### src/rtl/alu_seq_ctrl_if.sv
// alu_seq_ctrl_if: board-side bundle for the ALU sequencer.
//   Inputs to the controller : left_sw, right_sw, step, auto, alu_y
//   Outputs from controller  : left, right, mode, done, g_to_a, an, dp
// master = board / stimulus side, slave = controller side.
interface alu_seq_ctrl_if;
    logic [2:0] left_sw;
    logic [2:0] right_sw;
    logic       step;
    logic       auto;
    logic [3:0] alu_y;
    logic [2:0] left;
    logic [2:0] right;
    logic [1:0] mode;
    logic       done;
    logic [6:0] g_to_a;
    logic [3:0] an;
    logic       dp;

    modport master (
        output left_sw, right_sw, step, auto, alu_y,
        input  left, right, mode, done, g_to_a, an, dp
    );

    modport slave (
        input  left_sw, right_sw, step, auto, alu_y,
        output left, right, mode, done, g_to_a, an, dp
    );
endinterface

### src/rtl/alu_seq_ctrl.sv
// alu_seq_ctrl: sequencer and display controller for the 3-bit ALU core.
// Latches operands from switches, steps mode 0..3 by button or auto timer,
// and scans a 4-digit active-low seven-segment display.
//   clk  : system clock
//   clr  : synchronous active-high reset
//   bus  : alu_seq_ctrl_if.slave (switches, button, auto, alu_y in;
//          left/right/mode/done and display out)
module alu_seq_ctrl #(
    parameter int unsigned SCAN_W     = 18,
    parameter int unsigned AUTO_TICKS = 50_000_000
) (
    input  logic          clk,
    input  logic          clr,
    alu_seq_ctrl_if.slave bus
);

    localparam int unsigned TickW = (AUTO_TICKS > 2) ? $clog2(AUTO_TICKS) : 1;
    localparam logic [TickW-1:0] TickLast = TickW'(AUTO_TICKS - 1);

    typedef enum logic [1:0] {StIdle, StLatch, StShow, StAdvance} state_e;

    state_e            state_q, state_d;
    logic [2:0]        sync_q;
    logic [2:0]        left_q, left_d;
    logic [2:0]        right_q, right_d;
    logic [1:0]        mode_q, mode_d;
    logic              done_q, done_d;
    logic [TickW-1:0]  tick_q, tick_d;
    logic [SCAN_W-1:0] scan_q;
    logic [3:0]        an_q, an_d;
    logic [6:0]        seg_q, seg_d;
    logic              dp_q, dp_d;

    logic              step_pulse;
    logic              auto_hit;
    logic [1:0]        sel;
    logic [3:0]        digit;

    // sync_q[0] is the first stage; rising edge seen between stages 1 and 2.
    assign step_pulse = sync_q[1] & ~sync_q[2];
    assign auto_hit   = bus.auto && (tick_q == TickLast);
    assign sel        = scan_q[SCAN_W-1 -: 2];

    function automatic logic [6:0] hex7(input logic [3:0] v);
        logic [6:0] s;
        unique case (v)
            4'h0: s = 7'b1000000;
            4'h1: s = 7'b1111001;
            4'h2: s = 7'b0100100;
            4'h3: s = 7'b0110000;
            4'h4: s = 7'b0011001;
            4'h5: s = 7'b0010010;
            4'h6: s = 7'b0000010;
            4'h7: s = 7'b1111000;
            4'h8: s = 7'b0000000;
            4'h9: s = 7'b0010000;
            4'hA: s = 7'b0001000;
            4'hB: s = 7'b0000011;
            4'hC: s = 7'b1000110;
            4'hD: s = 7'b0100001;
            4'hE: s = 7'b0000110;
            default: s = 7'b0001110;
        endcase
        return s;
    endfunction

    // Next-state and datapath updates.
    always_comb begin
        state_d = state_q;
        left_d  = left_q;
        right_d = right_q;
        mode_d  = mode_q;
        tick_d  = tick_q;
        done_d  = 1'b0;
        unique case (state_q)
            StIdle: begin
                mode_d = 2'd0;
                if (step_pulse) begin
                    state_d = StLatch;
                end
            end
            StLatch: begin
                left_d  = bus.left_sw;
                right_d = bus.right_sw;
                mode_d  = 2'd0;
                tick_d  = '0;
                state_d = StShow;
            end
            StShow: begin
                if (bus.auto) begin
                    tick_d = tick_q + 1'b1;
                end
                // Button and timer in the same cycle still give a single advance.
                if (step_pulse || auto_hit) begin
                    state_d = StAdvance;
                end
            end
            StAdvance: begin
                tick_d = '0;
                if (mode_q == 2'd3) begin
                    mode_d  = 2'd0;
                    done_d  = 1'b1;
                    state_d = StIdle;
                end else begin
                    mode_d  = mode_q + 2'd1;
                    state_d = StShow;
                end
            end
            default: state_d = StIdle;
        endcase
    end

    // Display digit mux and registered-output next values.
    always_comb begin
        digit = 4'h0;
        an_d  = 4'b1111;
        unique case (sel)
            2'd0: begin an_d = 4'b1110; digit = bus.alu_y;           end
            2'd1: begin an_d = 4'b1101; digit = {1'b0, right_q};     end
            2'd2: begin an_d = 4'b1011; digit = {1'b0, left_q};      end
            default: begin an_d = 4'b0111; digit = {2'b00, mode_q};  end
        endcase
        seg_d = hex7(digit);
        if (state_q == StIdle) begin
            an_d  = 4'b1111;
            seg_d = 7'b1111111;
        end
        dp_d = ~((state_q == StShow) && bus.auto && (sel == 2'd0));
    end

    always_ff @(posedge clk) begin
        if (clr) begin
            state_q <= StIdle;
        end else begin
            state_q <= state_d;
        end
    end

    always_ff @(posedge clk) begin
        if (clr) begin
            sync_q  <= '0;
            left_q  <= '0;
            right_q <= '0;
            mode_q  <= '0;
            done_q  <= 1'b0;
            tick_q  <= '0;
            scan_q  <= '0;
            an_q    <= 4'b1111;
            seg_q   <= 7'b1111111;
            dp_q    <= 1'b1;
        end else begin
            sync_q  <= {sync_q[1:0], bus.step};
            left_q  <= left_d;
            right_q <= right_d;
            mode_q  <= mode_d;
            done_q  <= done_d;
            tick_q  <= tick_d;
            scan_q  <= scan_q + 1'b1;
            an_q    <= an_d;
            seg_q   <= seg_d;
            dp_q    <= dp_d;
        end
    end

    assign bus.left   = left_q;
    assign bus.right  = right_q;
    assign bus.mode   = mode_q;
    assign bus.done   = done_q;
    assign bus.an     = an_q;
    assign bus.g_to_a = seg_q;
    assign bus.dp     = dp_q;

endmodule

### src/flat_wrapper.sv
// flat-port wrapper written by rule: the top's interface ports become plain ports
module alu_seq_ctrl_flat 
#(
    parameter int unsigned SCAN_W     = 18,
    parameter int unsigned AUTO_TICKS = 50_000_000
)
  (clk, clr, bus_left_sw, bus_right_sw, bus_step, bus_auto, bus_alu_y, bus_left, bus_right, bus_mode, bus_done, bus_g_to_a, bus_an, bus_dp);
  alu_seq_ctrl_if bus_i ();
  input  logic clk;
  input  logic clr;
  input wire logic [$bits(bus_i.left_sw)-1:0] bus_left_sw;
  input wire logic [$bits(bus_i.right_sw)-1:0] bus_right_sw;
  input wire logic [$bits(bus_i.step)-1:0] bus_step;
  input wire logic [$bits(bus_i.auto)-1:0] bus_auto;
  input wire logic [$bits(bus_i.alu_y)-1:0] bus_alu_y;
  output wire logic [$bits(bus_i.left)-1:0] bus_left;
  output wire logic [$bits(bus_i.right)-1:0] bus_right;
  output wire logic [$bits(bus_i.mode)-1:0] bus_mode;
  output wire logic [$bits(bus_i.done)-1:0] bus_done;
  output wire logic [$bits(bus_i.g_to_a)-1:0] bus_g_to_a;
  output wire logic [$bits(bus_i.an)-1:0] bus_an;
  output wire logic [$bits(bus_i.dp)-1:0] bus_dp;
  assign bus_i.left_sw = bus_left_sw;
  assign bus_i.right_sw = bus_right_sw;
  assign bus_i.step = bus_step;
  assign bus_i.auto = bus_auto;
  assign bus_i.alu_y = bus_alu_y;
  assign bus_left = bus_i.left;
  assign bus_right = bus_i.right;
  assign bus_mode = bus_i.mode;
  assign bus_done = bus_i.done;
  assign bus_g_to_a = bus_i.g_to_a;
  assign bus_an = bus_i.an;
  assign bus_dp = bus_i.dp;
  alu_seq_ctrl #(.SCAN_W(SCAN_W), .AUTO_TICKS(AUTO_TICKS)) u_core (.clk(clk), .clr(clr), .bus(bus_i));
endmodule
### config.mk
export PLATFORM = ihp-sg13g2
export DESIGN_NAME = alu_seq_ctrl_flat
export DESIGN_NICKNAME = d
export VERILOG_FILES = /design/src/rtl/alu_seq_ctrl_if.sv /design/src/rtl/alu_seq_ctrl.sv /design/src/flat_wrapper.sv
export SDC_FILE = /design/constraint.sdc
export NUM_CORES = 1
export LEC_CHECK = 0
export BUFFER_PORTS_ARGS = -buffer_cell sg13g2_buf_2
export CAP_MARGIN = 15
export CORE_MARGIN = 20
export CORE_UTILIZATION = 56
export CTS_BUF_LIST = sg13g2_buf_4 sg13g2_buf_8
export CTS_CLUSTER_SIZE = 7
export DETAILED_ROUTE_END_ITERATION = 8
export PLACE_DENSITY = 0.76
export SETUP_SLACK_MARGIN = 0.3
export SLEW_MARGIN = 25
export SYNTH_ARGS = -nofsm -noshare
export SYNTH_HDL_FRONTEND = slang
export SYNTH_SLANG_ARGS = --single-unit
### constraint.sdc
create_clock -name clk -period 1.3 [get_ports clk]
set_input_delay 0.13 -clock clk [delete_from_list [all_inputs] [get_ports clk]]
set_output_delay 0.13 -clock clk [all_outputs]
set_load 0.01 [all_outputs]
======== After elaboration in Yosys (flattened, before gate mapping) ========
Memories as Yosys holds them, arrays and structs flattened. A register that Yosys moved wholly into a read port is not among the register bits.
Cells that the tools add are included.
word-level totals
  word-level logic and storage cells ...... 53
  memories kept ........................... 1
  memory bits (read-only) ................. 112
  output and inout port bits .............. 21
  flip-flop bits (word level) ............. 63
memory list
  name             depth  width  rd ports  clocked after Yosys merged registers in  wr ports  line                RTL
  (no name shown)  16     7      1         1                                        0         alu_seq_ctrl.sv:46  unique case (v)
cells by class
  bitwise logic cells ..................... 4
  $add $sub $neg .......................... 3
  mux-type cells .......................... 11
  reductions and logical operators ........ 14
  equal/unequal tests ..................... 10
operators by type and width
  cell                     count
  $pmux W26 S2             1
  $add A26 B1 Y26 const B  1
  $eq A26 B26 Y1 const B   1
  $mux W26                 1
  $pmux W4 S3              2
  $add A18 B1 Y18 const B  1
  $eq A2 B2 Y1 const B     4
  $mux W2                  4
  $pmux W2 S4              1
  $reduce_or A2 Y1         4
  $eq A2 B1 Y1 const B     2
  $logic_not A2 Y1         2
  $ne A2 B1 Y1 const B     2
  $pmux W2 S2              1
  $reduce_and A2 Y1        2
  $reduce_bool A2 Y1       2
  $logic_and A1 B1 Y1      3
  $not A1 Y1               3
  $add A2 B1 Y2 const B    1
  $ne A2 B2 Y1 const B     1
  $and A1 B1 Y1            1
  $logic_or A1 B1 Y1       1
  $mux W1                  1

======== Depth between registers and ports, before layout ========
Gate-level depths: netlist (run 1).
  depth in word-level cells ............... 5
  gate-level depth with buffers ........... 7

======== Worst setup path after synthesis (run 1) ========
OpenSTA, ideal clock, no wires.
  path kind ............................... reg2reg
  start ................................... reg u_core.tick_q[4]
  end ..................................... reg u_core.tick_q[22]
  cell stages (with the launch flop) ...... 6
  arrival time ............................ 1.065 ns
  period minus slack after synthesis ...... 1.188 ns
  required time ........................... 1.178 ns
  path slack .............................. 0.112 ns
  buffers on the path ..................... 0
  cell sequence ........................... dfrbpq_1 > nand4_1 > nor4_2 > nand4_1 > xor2_1 > nor2_1
between the ends
  cells in the longest elaborated chain, start to end .. 3
RTL lines
  element                 line                 RTL
  from (decl)             alu_seq_ctrl.sv:28   logic [TickW-1:0] tick_q, tick_d;
  from (signal assigned)  alu_seq_ctrl.sv:157  tick_q <= tick_d;
  $add A26 B1 Y26         alu_seq_ctrl.sv:91   tick_d = tick_q + 1'b1;
  $mux W26                alu_seq_ctrl.sv:90   if (bus.auto) begin
  $pmux W26 S2            alu_seq_ctrl.sv:75   unique case (state_q)
No other way between the ends. The select of a mux whose other input is x is not followed.
A chain may end at the register's enable or synchronous reset.

======== Worst setup path after layout (run 1) ========
  start ................................... reg u_core.tick_q[5]
  end ..................................... reg u_core.tick_q[25]
The elaborated chain is that of the path after synthesis.

==> run_results.csv, run 1 <==
group,metric,value,unit
floorplan,die_h,145,µm
yosys,syn_area_per_cell,17.6,µm²
drt,dr_total_vias,2958,
sta,finalMaxSlewViolations,0,
global_route,grt_util_all_layers,6.96,%
floorplan,die_x,145,µm
final_layout,multi_input_area,2760,µm²
global_route,grt_first_pass_wirelength,16500,µm
final_layout,layout_commonest_cell,"tiehi",
final_layout,drive_gt1_share,26.0,%
final_layout,final_cells,569,
sta,final.period_utilization,89.6,%
drt,wl_per_cell,20.3,µm
global_route,antenna_found_initial,0,
critical_path,crit_type,"flip-flop to flip-flop",
yosys,synthCells,350,
power,pwr-share-comb,4.1,%
yosys,synth_ff_type,"dfrbpq_1",
hold_path,worstHoldStart,"bus_alu_y[2]",
critical_path,path_cells,"nand4_1, buf_2, buf_2, nor3_2, nand4_1, mux2_1",
power,power_frac_clock,33.7,%
drt,drt_pre_antenna_iters,4,
sta,slew_headroom,87.8,%
critical_path,worstPathRequired,1.51,ns
floorplan,tap_cells,0,
critical_path,worst-path-max-fanout,4,
final_layout,syn_to_final_growth,37.6,%
clock_network,clock_latency,0.33,ns
final_layout,fin_nets,570,
drt,ant_nets,0,
clock_network,clockBufferDepth,2,
power,power.density,551,nW/µm²
critical_path,cp_data_arrival_time,1.38,ns
yosys,ys_seq_area_share,55.7,%
power,peakVddDrop,0.0210,V
placed_design,dp.cells,457,
critical_path,slowest_stage,"dfrbpq_2",
floorplan,start_util,57.7,%
drt,finalWirelength,11600,µm
final_layout,antenna-diode-count,0,
final_layout,mostFrequentLayoutCells,"tiehi, buf_1, buf_2, dfrbpq_1, nor2_1",
floorplan,fp.dieArea,21000,µm²
placed_design,hpwl,7120,µm
critical_path,start_kind,"flip-flop",
critical_path,slowest_delay,0.19,ns
critical_path,endpoint_kind,"flip-flop",
sta,hold_violations,0,
clock_network,htreeDepth,4,
yosys,synth.distinct_cells,28,
global_route,overflow,0,
sta,worstMarginPinSlew,0.306,ns
power,seq_power_share,62.3,%
sta,grt_setup_unrepaired,"true",
sta,fin_ws,0.136,ns
final_layout,seqCellArea,3470,µm²
hold_path,whs_path_depth,4,
power,internal_power,3.94,mW
power,power.total,4.66,mW
status,violations,"max-fanout violations",
floorplan,placement_rows,27,
power,p_sw,728,µW
status,status,"complete, but fails checks",
run,cap_violations,0,
sta,drv_fanout,1,
critical_path,r2r_cells,6,
power,leakage,198,nW
global_route,grt_start_max_net_pins,17,
clock_network,clock_sinks,70,
clock_network,cts_tree,"built",
hold_path,hold_end,"u_core.bus.g_to_a[3]",
drt,via_per_inst,5.20,
sta,setup_violations,0,
placed_design,port_buffers,34,
sta,fmax,0.859,GHz
placed_design,pre_cts_slack,0.0115,ns
power,swShare,15.6,%
clock_network,clk_pin_slew_worst_paths,0.03,ns
drt,drc,0,
hold_path,hp-class,"input port to flip-flop",
yosys,synth_area,6160,µm²
floorplan,io_pins,35,
yosys,ys_top_cells_by_area,"dfrbpq_1, nor2_1, xor2_1, xnor2_1, nand2_1",
yosys,yosysTopAreaCell,"dfrbpq_1",
yosys,netlist.area_leader.share,55.7,%
critical_path,r2r_slack,0.14,ns
critical_path,rr_endpoint,"u_core.tick_q[25]",
floorplan,core,10700,µm²
sta,fin_crit,1.16,ns
drt,drt_iter0_drc,262,
clock_network,cts-root-buf,"buf_4",
critical_path,rr_startpoint,"u_core.tick_q[5]",
clock_network,cts_buffers,17,
yosys,yosys_register_bits,70,
sta,tns,0,ns
final_layout,fill_cells,404,
yosys,ys_warn_count,1,
sta,fin_worst_skew,0.00620,ns
global_route,grt_pass1_vias,2724,
placed_design,place.gp.congestion,0.510,
==> cells by family (layout without fill, tap and decap cells) <==
logic type      count (synthesis)  in the layout  synth area share (%)
mux                             7              7                  2.71
xor+xnor                       41             41                  9.66
other cells                     1             70                 0.118
simple gates                  180            180                  25.2
compound gates                 27             27                  4.12
flops                          70             70                  55.7
buf+inv                        24            174                  2.53
==> power groups by stage <==
stage / clock, mW / sequential (mW) / combinational [mW]
floorplan: 0 / 2.93 / 0.0878
global placement: 0 / 2.93 / 0.132
detailed placement: 0 / 2.93 / 0.134
CTS: 1.60 / 2.90 / 0.159
global route: 1.69 / 2.90 / 0.208
finish: 1.57 / 2.90 / 0.190
==> how the worst max path moves through the flow <==
| stage | start | endpoint | slack [ns] | cells past startpoint |
|---|---|---|---|---|
| detailed placement | u_core.state_q[1] | u_core.tick_q[22] | 0.01 | 5 |
| global route | u_core.tick_q[14] | u_core.tick_q[19] | 0.05 | 7 |
| global placement | u_core.tick_q[5] | u_core.tick_q[22] | 0.04 | 6 |
| finish | u_core.tick_q[5] | u_core.tick_q[25] | 0.14 | 6 |
| CTS | u_core.tick_q[12] | u_core.tick_q[22] | 0.19 | 6 |
| floorplan | u_core.tick_q[5] | u_core.tick_q[22] | 0.13 | 5 |
==> registers in the layout (all words and copies together), names as in the netlist <==
signal / flops
u_core.tick_q: 26
u_core.scan_q: 18
u_core.state_q: 2
u_core.bus.mode: 2
u_core.bus.right: 3
u_core.bus.dp: 1
u_core.bus.done: 1
u_core.bus.left: 3
u_core.bus.an: 4
u_core.bus.g_to_a: 7
u_core.sync_q: 3
==> cell usage after synthesis, drive strengths merged, types with 5 or more instances <==
master  number
nand3       23
nand2       36
and2         9
nand2b       7
nor4         7
xnor2       19
a21oi       15
inv         11
xor2        22
dfrbpq      70
nor2b        6
nor3         8
nand4       16
mux2         5
o21ai        8
buf         13
nor2        58
==> worst max-delay path: cells and delay by family (launching register included) <==
kind	cells	cell delay, ns
AND/OR/NAND/NOR	3	0.47
buffers and inverters	2	0.23
flip-flops	1	0.19
multiplexers	1	0.16
==> timing repair <==
item,4_1_cts,5_1_grt
endpoints found under the setup margin,35,50
pin swaps,25,42
hold buffers,8,0
setup buffers,40,32
endpoints found under the hold margin,9,0
resized for setup,28,46
==> area by class of cell <==
cell class	instances	area share, %
sequential	70	40.9
multi-input combinational	255	32.5
timing repair buffer	131	14.1
tie	70	6.00
clock buffer	17	4.63
clock inverter	15	0.964
inverter	11	0.878
==> metrics by stage <==
stage               utilization, %  hold WS (ns)  cell area (µm²)
finish                        79.3        0.0665             8470
global route                  79.3        0.0423             8470
CTS                           75.5        0.0476             8070
detailed placement            66.1         0.261             7050
global placement              66.1         0.249             7050
floorplan                        -         0.220             6750
==> layer usage <==
metal   global-route usage [%]  routed length, µm  up-vias
Metal5                       0                  0        -
Metal4                   0.176                501        0
Metal3                    9.28               4140       84
Metal2                    19.7               6910     1286
Metal1                       -                  -     1588
(Power assumes the default switching activity.)
==> run 2, diff against run 1 <==
--- a/config.mk
+++ b/config.mk
@@ -7,6 +7,7 @@
 export LEC_CHECK = 0
 export BUFFER_PORTS_ARGS = -buffer_cell sg13g2_buf_2
 export CAP_MARGIN = 15
+export CORE_ASPECT_RATIO = 1.2
 export CORE_MARGIN = 20
 export CORE_UTILIZATION = 56
 export CTS_BUF_LIST = sg13g2_buf_4 sg13g2_buf_8
==> run 2 against run 1 <==
  * The run still ends with max-fanout violations unresolved
  * Wire length is 2.1% higher
  * Final area rose by 0.24%
  * Flip-flop and latch count is the same
  * Worst hold slack better by 0.014 ns
  * Total power is essentially flat
  * Non-clock buffer count up 4
  * Critical path type unchanged
  * Largest cell class unchanged
  * Highest routed layer is now Metal5
==> run_results.csv, run 2 (synthesis results as in run 1) <==
group,metric,value,unit
floorplan,io_pins,35,
hold_path,hp-class,"input port to flip-flop",
sta,fin_crit,1.22,ns
run,cap_violations,0,
critical_path,rr_startpoint,"u_core.tick_q[2]",
placed_design,place.gp.congestion,0.468,
placed_design,port_buffers,34,
sta,grt_setup_unrepaired,"true",
drt,drc,0,
final_layout,largest-register,"u_core.tick_q",
hold_path,worstHoldStart,"clr",
drt,ant_nets,0,
sta,drv_fanout,1,
final_layout,final_area,8490,µm²
power,pwr-share-comb,3.9,%
drt,drt_iter0_drc,213,
drt,dr_total_vias,3101,
global_route,antenna_found_initial,0,
sta,hold_violations,0,
final_layout,syn_to_final_growth,37.9,%
power,internal_power,3.93,mW
clock_network,clock_latency,0.33,ns
sta,final.period_utilization,94.2,%
floorplan,core,10500,µm²
floorplan,die_h,155,µm
floorplan,placement_rows,29,
floorplan,die_x,136,µm
critical_path,cp_data_arrival_time,1.43,ns
power,power_frac_clock,33.8,%
drt,wl_per_cell,20.6,µm
placed_design,dpl_cell_area,7080,µm²
global_route,grt_util_all_layers,7.51,%
global_route,grt_start_max_net_pins,17,
critical_path,start_kind,"flip-flop",
critical_path,endpoint_kind,"flip-flop",
final_layout,antenna-diode-count,0,
global_route,grt_first_pass_wirelength,17500,µm
final_layout,layout_commonest_cell,"buf_1",
sta,fmax,0.817,GHz
power,seq_power_share,62.3,%
power,power.density,549,nW/µm²
critical_path,worstPathRequired,1.51,ns
status,violations,"max-fanout violations",
floorplan,start_util,58.8,%
power,peakVddDrop,0.00498,V
placed_design,hpwl,7220,µm
sta,slew_headroom,89.0,%
final_layout,mostFrequentLayoutCells,"buf_1, tiehi, nor2_1, buf_2, dfrbpq_1",
global_route,overflow,0,
sta,finalMaxSlewViolations,0,
final_layout,drive_gt1_share,23.7,%
drt,via_per_inst,5.41,
sta,fin_worst_skew,0.00513,ns
status,status,"complete, but fails checks",
sta,worstMarginPinSlew,0.275,ns
critical_path,critical_path.startpoint,"u_core.tick_q[2]",
final_layout,largest_reg_flops,26,
clock_network,htreeDepth,4,
clock_network,cts_buffers,17,
clock_network,cts_tree,"built",
clock_network,clockBufferDepth,2,
final_layout,fin_nets,574,
power,swShare,15.7,%
drt,drt_pre_antenna_iters,5,
drt,finalWirelength,11800,µm
clock_network,clk_pin_slew_worst_paths,0.03,ns
clock_network,clock_sinks,70,
power,power.total,4.66,mW
floorplan,fp.dieArea,21000,µm²
clock_network,cts-root-buf,"buf_4",
sta,setup_violations,0,
global_route,grt_pass1_vias,2890,
critical_path,crit_type,"flip-flop to flip-flop",
power,p_sw,733,µW
floorplan,tap_cells,0,
power,leakage,184,nW
critical_path,worst-path-max-fanout,4,
run 2: cell count changes in the layout (fill, tap and decap cells not counted), moves of 3 or more:
cell | previous run | this run
buf_1 | 60 | 74
nor2_1 | 46 | 49
dfrbpq_1 | 49 | 46
nor2_2 | 12 | 9
buf_2 | 58 | 47
dfrbpq_2 | 21 | 24
run 2: worst paths after layout:
check        slack, ns                end  cells past startpoint
min               0.08  u_core.scan_q[17]                      3
max               0.08  u_core.tick_q[10]                      8
max reg2reg       0.08  u_core.tick_q[10]                      8
min reg2reg       0.26   u_core.sync_q[1]                      1
run 2: power groups by stage:
stage / combinational (mW) / clock (mW) / sequential (mW)
5_1_grt: 0.201 / 1.70 / 2.91
2_1_floorplan: 0.0878 / 0 / 2.93
3_3_place_gp: 0.132 / 0 / 2.93
4_1_cts: 0.155 / 1.60 / 2.91
6_report: 0.181 / 1.58 / 2.91
3_5_place_dp: 0.134 / 0 / 2.93
run 2: per-stage QoR:
stage	hold WS, ns	TNS [ns]	utilization [%]	instances	setup WS (ns)
after floorplan	0.220	0	-	419	0.129
after global placement	0.250	0	67.6	460	0.138
after detailed placement	0.249	0	67.6	460	0.0698
after CTS	0.0588	0	78.1	546	0.142
after global routing	0.0639	-0.0513	81.1	573	-0.0284
final	0.0809	0	81.1	573	0.0757
run 2: what timing repair did:
| action | CTS | global route |
|---|---|---|
| pin swaps | 33 | 19 |
| resized for setup | 39 | 28 |
| hold endpoints to repair | 7 | 0 |
| endpoints found under the setup margin | 38 | 51 |
| setup buffers | 47 | 27 |
| hold buffers | 7 | 0 |
run 2: per-layer routing:
metal	track usage [%]	part of all wire [%]	routed length (µm)	vias up
Metal4	0	7.0	824	3
Metal2	21.3	57	6710	1357
Metal3	9.98	36	4240	142
Metal1	-	-	-	1599
Metal5	0	0.16	19	-
run 2: area by class of cell:
| type | count | area (µm²) |
|---|---|---|
| timing repair buffer | 135 | 1220 |
| multi-input combinational | 255 | 2750 |
| inverter | 11 | 74.4 |
| clock buffer | 17 | 392 |
| fill | 388 | 1980 |
| clock inverter | 15 | 81.6 |
| tie | 70 | 508 |
| sequential | 70 | 3470 |
run 2: critical path: stages (launching register included):
cell and delay, ns:
dfrbpq_2 0.19, nand4_1 0.11, buf_2 0.12, buf_1 0.08, or4_2 0.26, buf_1 0.10
nor3_2 0.10, xnor2_1 0.11, nor2_1 0.04
==> run 3, diff against run 2 <==
--- a/config.mk
+++ b/config.mk
@@ -5,6 +5,7 @@
 export SDC_FILE = /design/constraint.sdc
 export NUM_CORES = 1
 export LEC_CHECK = 0
+export ABC_AREA = 1
 export BUFFER_PORTS_ARGS = -buffer_cell sg13g2_buf_2
 export CAP_MARGIN = 15
 export CORE_ASPECT_RATIO = 1.2
==> run 3 against run 2 <==
  * The run ends with max-fanout violations, negative setup slack unresolved
  * Count of clock-buffer cells in the layout stayed put
  * Clock power hardly changed
  * Flip-flop and latch count stayed put
  * Core utilization is 3.8 points higher
  * Setup slack worse by 0.25 ns
==> run_results.csv, run 3 <==
group,metric,value,unit
global_route,grt_start_max_net_pins,17,
yosys,ys_seq_area_share,56.3,%
yosys,synthTopCellsByCount,"dfrbpq_1, inv_1, nor2_1",
drt,wl_per_cell,20.4,µm
clock_network,clockBufferDepth,2,
final_layout,drive_gt1_share,31.5,%
critical_path,slowest_stage,"dfrbpq_2",
placed_design,dpl_cell_area,7220,µm²
sta,drv_fanout,1,
critical_path,slowest_delay,0.22,ns
yosys,yosysTopAreaCell,"dfrbpq_1",
drt,dr_total_vias,3495,
yosys,yosysMostFrequentCell,"dfrbpq_1",
yosys,synth_ff_type,"dfrbpq_1",
critical_path,path_cells,"inv_8, buf_1, buf_1, buf_1, buf_1, buf_1, buf_1, buf_1, buf_1, buf_1, buf_1, buf_1, buf_1, buf_1, nor2_2, nor2_2, nor3_2",
status,status,"complete, but fails checks",
yosys,synth.distinct_cells,25,
drt,drt_pre_antenna_iters,4,
clock_network,htreeDepth,4,
sta,fin_crit,1.48,ns
critical_path,worst-path-max-fanout,2,
global_route,grt_util_all_layers,7.57,%
sta,fin_worst_skew,0.00404,ns
clock_network,cts-root-buf,"buf_4",
yosys,ys_warn_count,1,
final_layout,mostFrequentLayoutCells,"buf_1, tiehi, dfrbpq_1, buf_2, inv_1",
power,leakage,171,nW
sta,grt_setup_unrepaired,"true",
run,cap_violations,0,
floorplan,die_x,135,µm
yosys,synthCells,396,
global_route,grt_first_pass_wirelength,17800,µm
drt,drc,0,
placed_design,place.gp.congestion,0.453,
critical_path,critical_path.startpoint,"u_core.scan_q[2]",
placed_design,port_buffers,34,
final_layout,syn_to_final_growth,45.1,%
critical_path,cp_data_arrival_time,1.68,ns
hold_path,hp-class,"input port to flip-flop",
critical_path,rr_startpoint,"u_core.scan_q[2]",
final_layout,antenna-diode-count,0,
yosys,syn_area_per_cell,15.4,µm²
clock_network,clock_sinks,70,
final_layout,fin_nets,649,
yosys,yosys_register_bits,70,
drt,finalWirelength,13200,µm
clock_network,cts_tree,"built",
critical_path,cpMostUsedCell,"buf_1",
sta,slew_headroom,90.4,%
critical_path,start_kind,"flip-flop",
yosys,synth_area,6100,µm²
floorplan,placement_rows,29,
global_route,grt_pass1_vias,3011,
sta,final.period_utilization,114,%
sta,hold_violations,0,
final_layout,fill_cells,341,
critical_path,endpoint_kind,"flip-flop",
clock_network,clock_latency,0.33,ns
drt,drt_iter0_drc,242,
sta,worstMarginPinSlew,0.240,ns
hold_path,worstHoldStart,"bus_alu_y[3]",
floorplan,start_util,58.5,%
drt,ant_nets,0,
critical_path,crit_buf_inv,14,
sta,fmax,0.677,GHz
critical_path,r2r_slack,-0.18,ns
final_layout,largest-register,"u_core.tick_q",
floorplan,fp.dieArea,20900,µm²
yosys,netlist.area_leader.share,56.3,%
floorplan,tap_cells,0,
sta,setup_violations,23,
floorplan,core,10400,µm²
final_layout,largest_reg_flops,26,
critical_path,worstPathRequired,1.51,ns
global_route,antenna_found_initial,0,
clock_network,clk_pin_slew_worst_paths,0.03,ns
yosys,ys_top_cells_by_area,"dfrbpq_1, nor2_1, nand2_1, inv_1, a21oi_1",
critical_path,cpLargestDelayFamily,"buffers and inverters",
power,power.density,537,nW/µm²
floorplan,die_h,154,µm
sta,hold_ws,0.134,ns
placed_design,hpwl,7800,µm
status,violations,"max-fanout violations, negative setup slack",
final_layout,layout_commonest_cell,"buf_1",
critical_path,crit_type,"flip-flop to flip-flop",
floorplan,io_pins,35,
sta,fin_ws,-0.177,ns
final_layout,final_area,8850,µm²
power,peakVddDrop,0.00527,V
global_route,overflow,0,
drt,via_per_inst,5.39,
clock_network,cts_buffers,17,
sta,finalMaxSlewViolations,0,
==> run 3: layout make-up <==
type	instances	area, µm²	share of cell area, %
Tie cell	70	508	5.74
Timing Repair Buffer	159	1410	16.0
Clock buffer	17	392	4.43
Inverter	62	405	4.57
Clock inverter	15	81.6	0.923
Multi-Input combinational cell	255	2600	29.4
Sequential cell	70	3450	39.0
==> run 3: logic make-up (layout without fill, tap and decap cells) <==
| group | after synthesis | count (layout) | share of synthesized area (%) |
|---|---|---|---|
| flops | 70 | 70 | 56.3 |
| simple gates | 193 | 193 | 27.2 |
| compound gates | 62 | 62 | 9.70 |
| buf+inv | 70 | 253 | 6.73 |
| other cells | 1 | 70 | 0.119 |
==> run 3: power breakdown <==
| part | switching [mW] | internal, mW |
|---|---|---|
| registers | 0.0168 | 2.91 |
| clock network | 0.621 | 0.961 |
| logic | 0.147 | 0.0916 |
==> run 3: path summary, 6_finish.rpt <==
check | to | cells after the start
min | u_core.bus.g_to_a[5] | 4
max | u_core.scan_q[3] | 17
min reg2reg | u_core.scan_q[0] | 1
max reg2reg | u_core.scan_q[3] | 17
==> run 3: stage by stage <==
| stage | power (mW) | instances | setup TNS (ns) | worst slack (ns) | util [%] |
|---|---|---|---|---|---|
| floorplan | 3.06 | 465 | -0.327 | -0.0691 | - |
| global placement | 3.12 | 537 | -0.0223 | -0.0130 | 69.3 |
| detailed placement | 3.12 | 537 | -0.249 | -0.0458 | 69.3 |
| CTS | 4.73 | 607 | -0.213 | -0.0426 | 79.7 |
| global route | 4.89 | 648 | -4.02 | -0.315 | 84.9 |
| finish | 4.75 | 648 | -1.86 | -0.177 | 84.9 |
==> run 3: what timing repair did <==
item,4_1_cts,5_1_grt
resized for setup,67,63
pin swaps,37,40
setup buffers,30,41
endpoints found under the hold margin,9,0
hold buffers,8,0
endpoints found under the setup margin,42,51
gates cloned,0,0
==> run 3: tightest hold or removal path, delay by kind of cell <==
| family | cells | cell delay [ns] |
|---|---|---|
| AO/OA/AOI/OAI | 1 | 0.07 |
| AND/OR/NAND/NOR | 2 | 0.14 |
| buffers and inverters | 1 | 0.06 |
==> run 3: metal layers <==
layer | track usage, % | part of all wire (%) | vias to the layer above | wire [µm]
Metal5 | 0 | 0 | - | 0
Metal4 | 0 | 8.0 | 0 | 1060
Metal3 | 9.70 | 32 | 165 | 4270
Metal2 | 22.0 | 60 | 1565 | 7900
Metal1 | - | - | 1765 | -
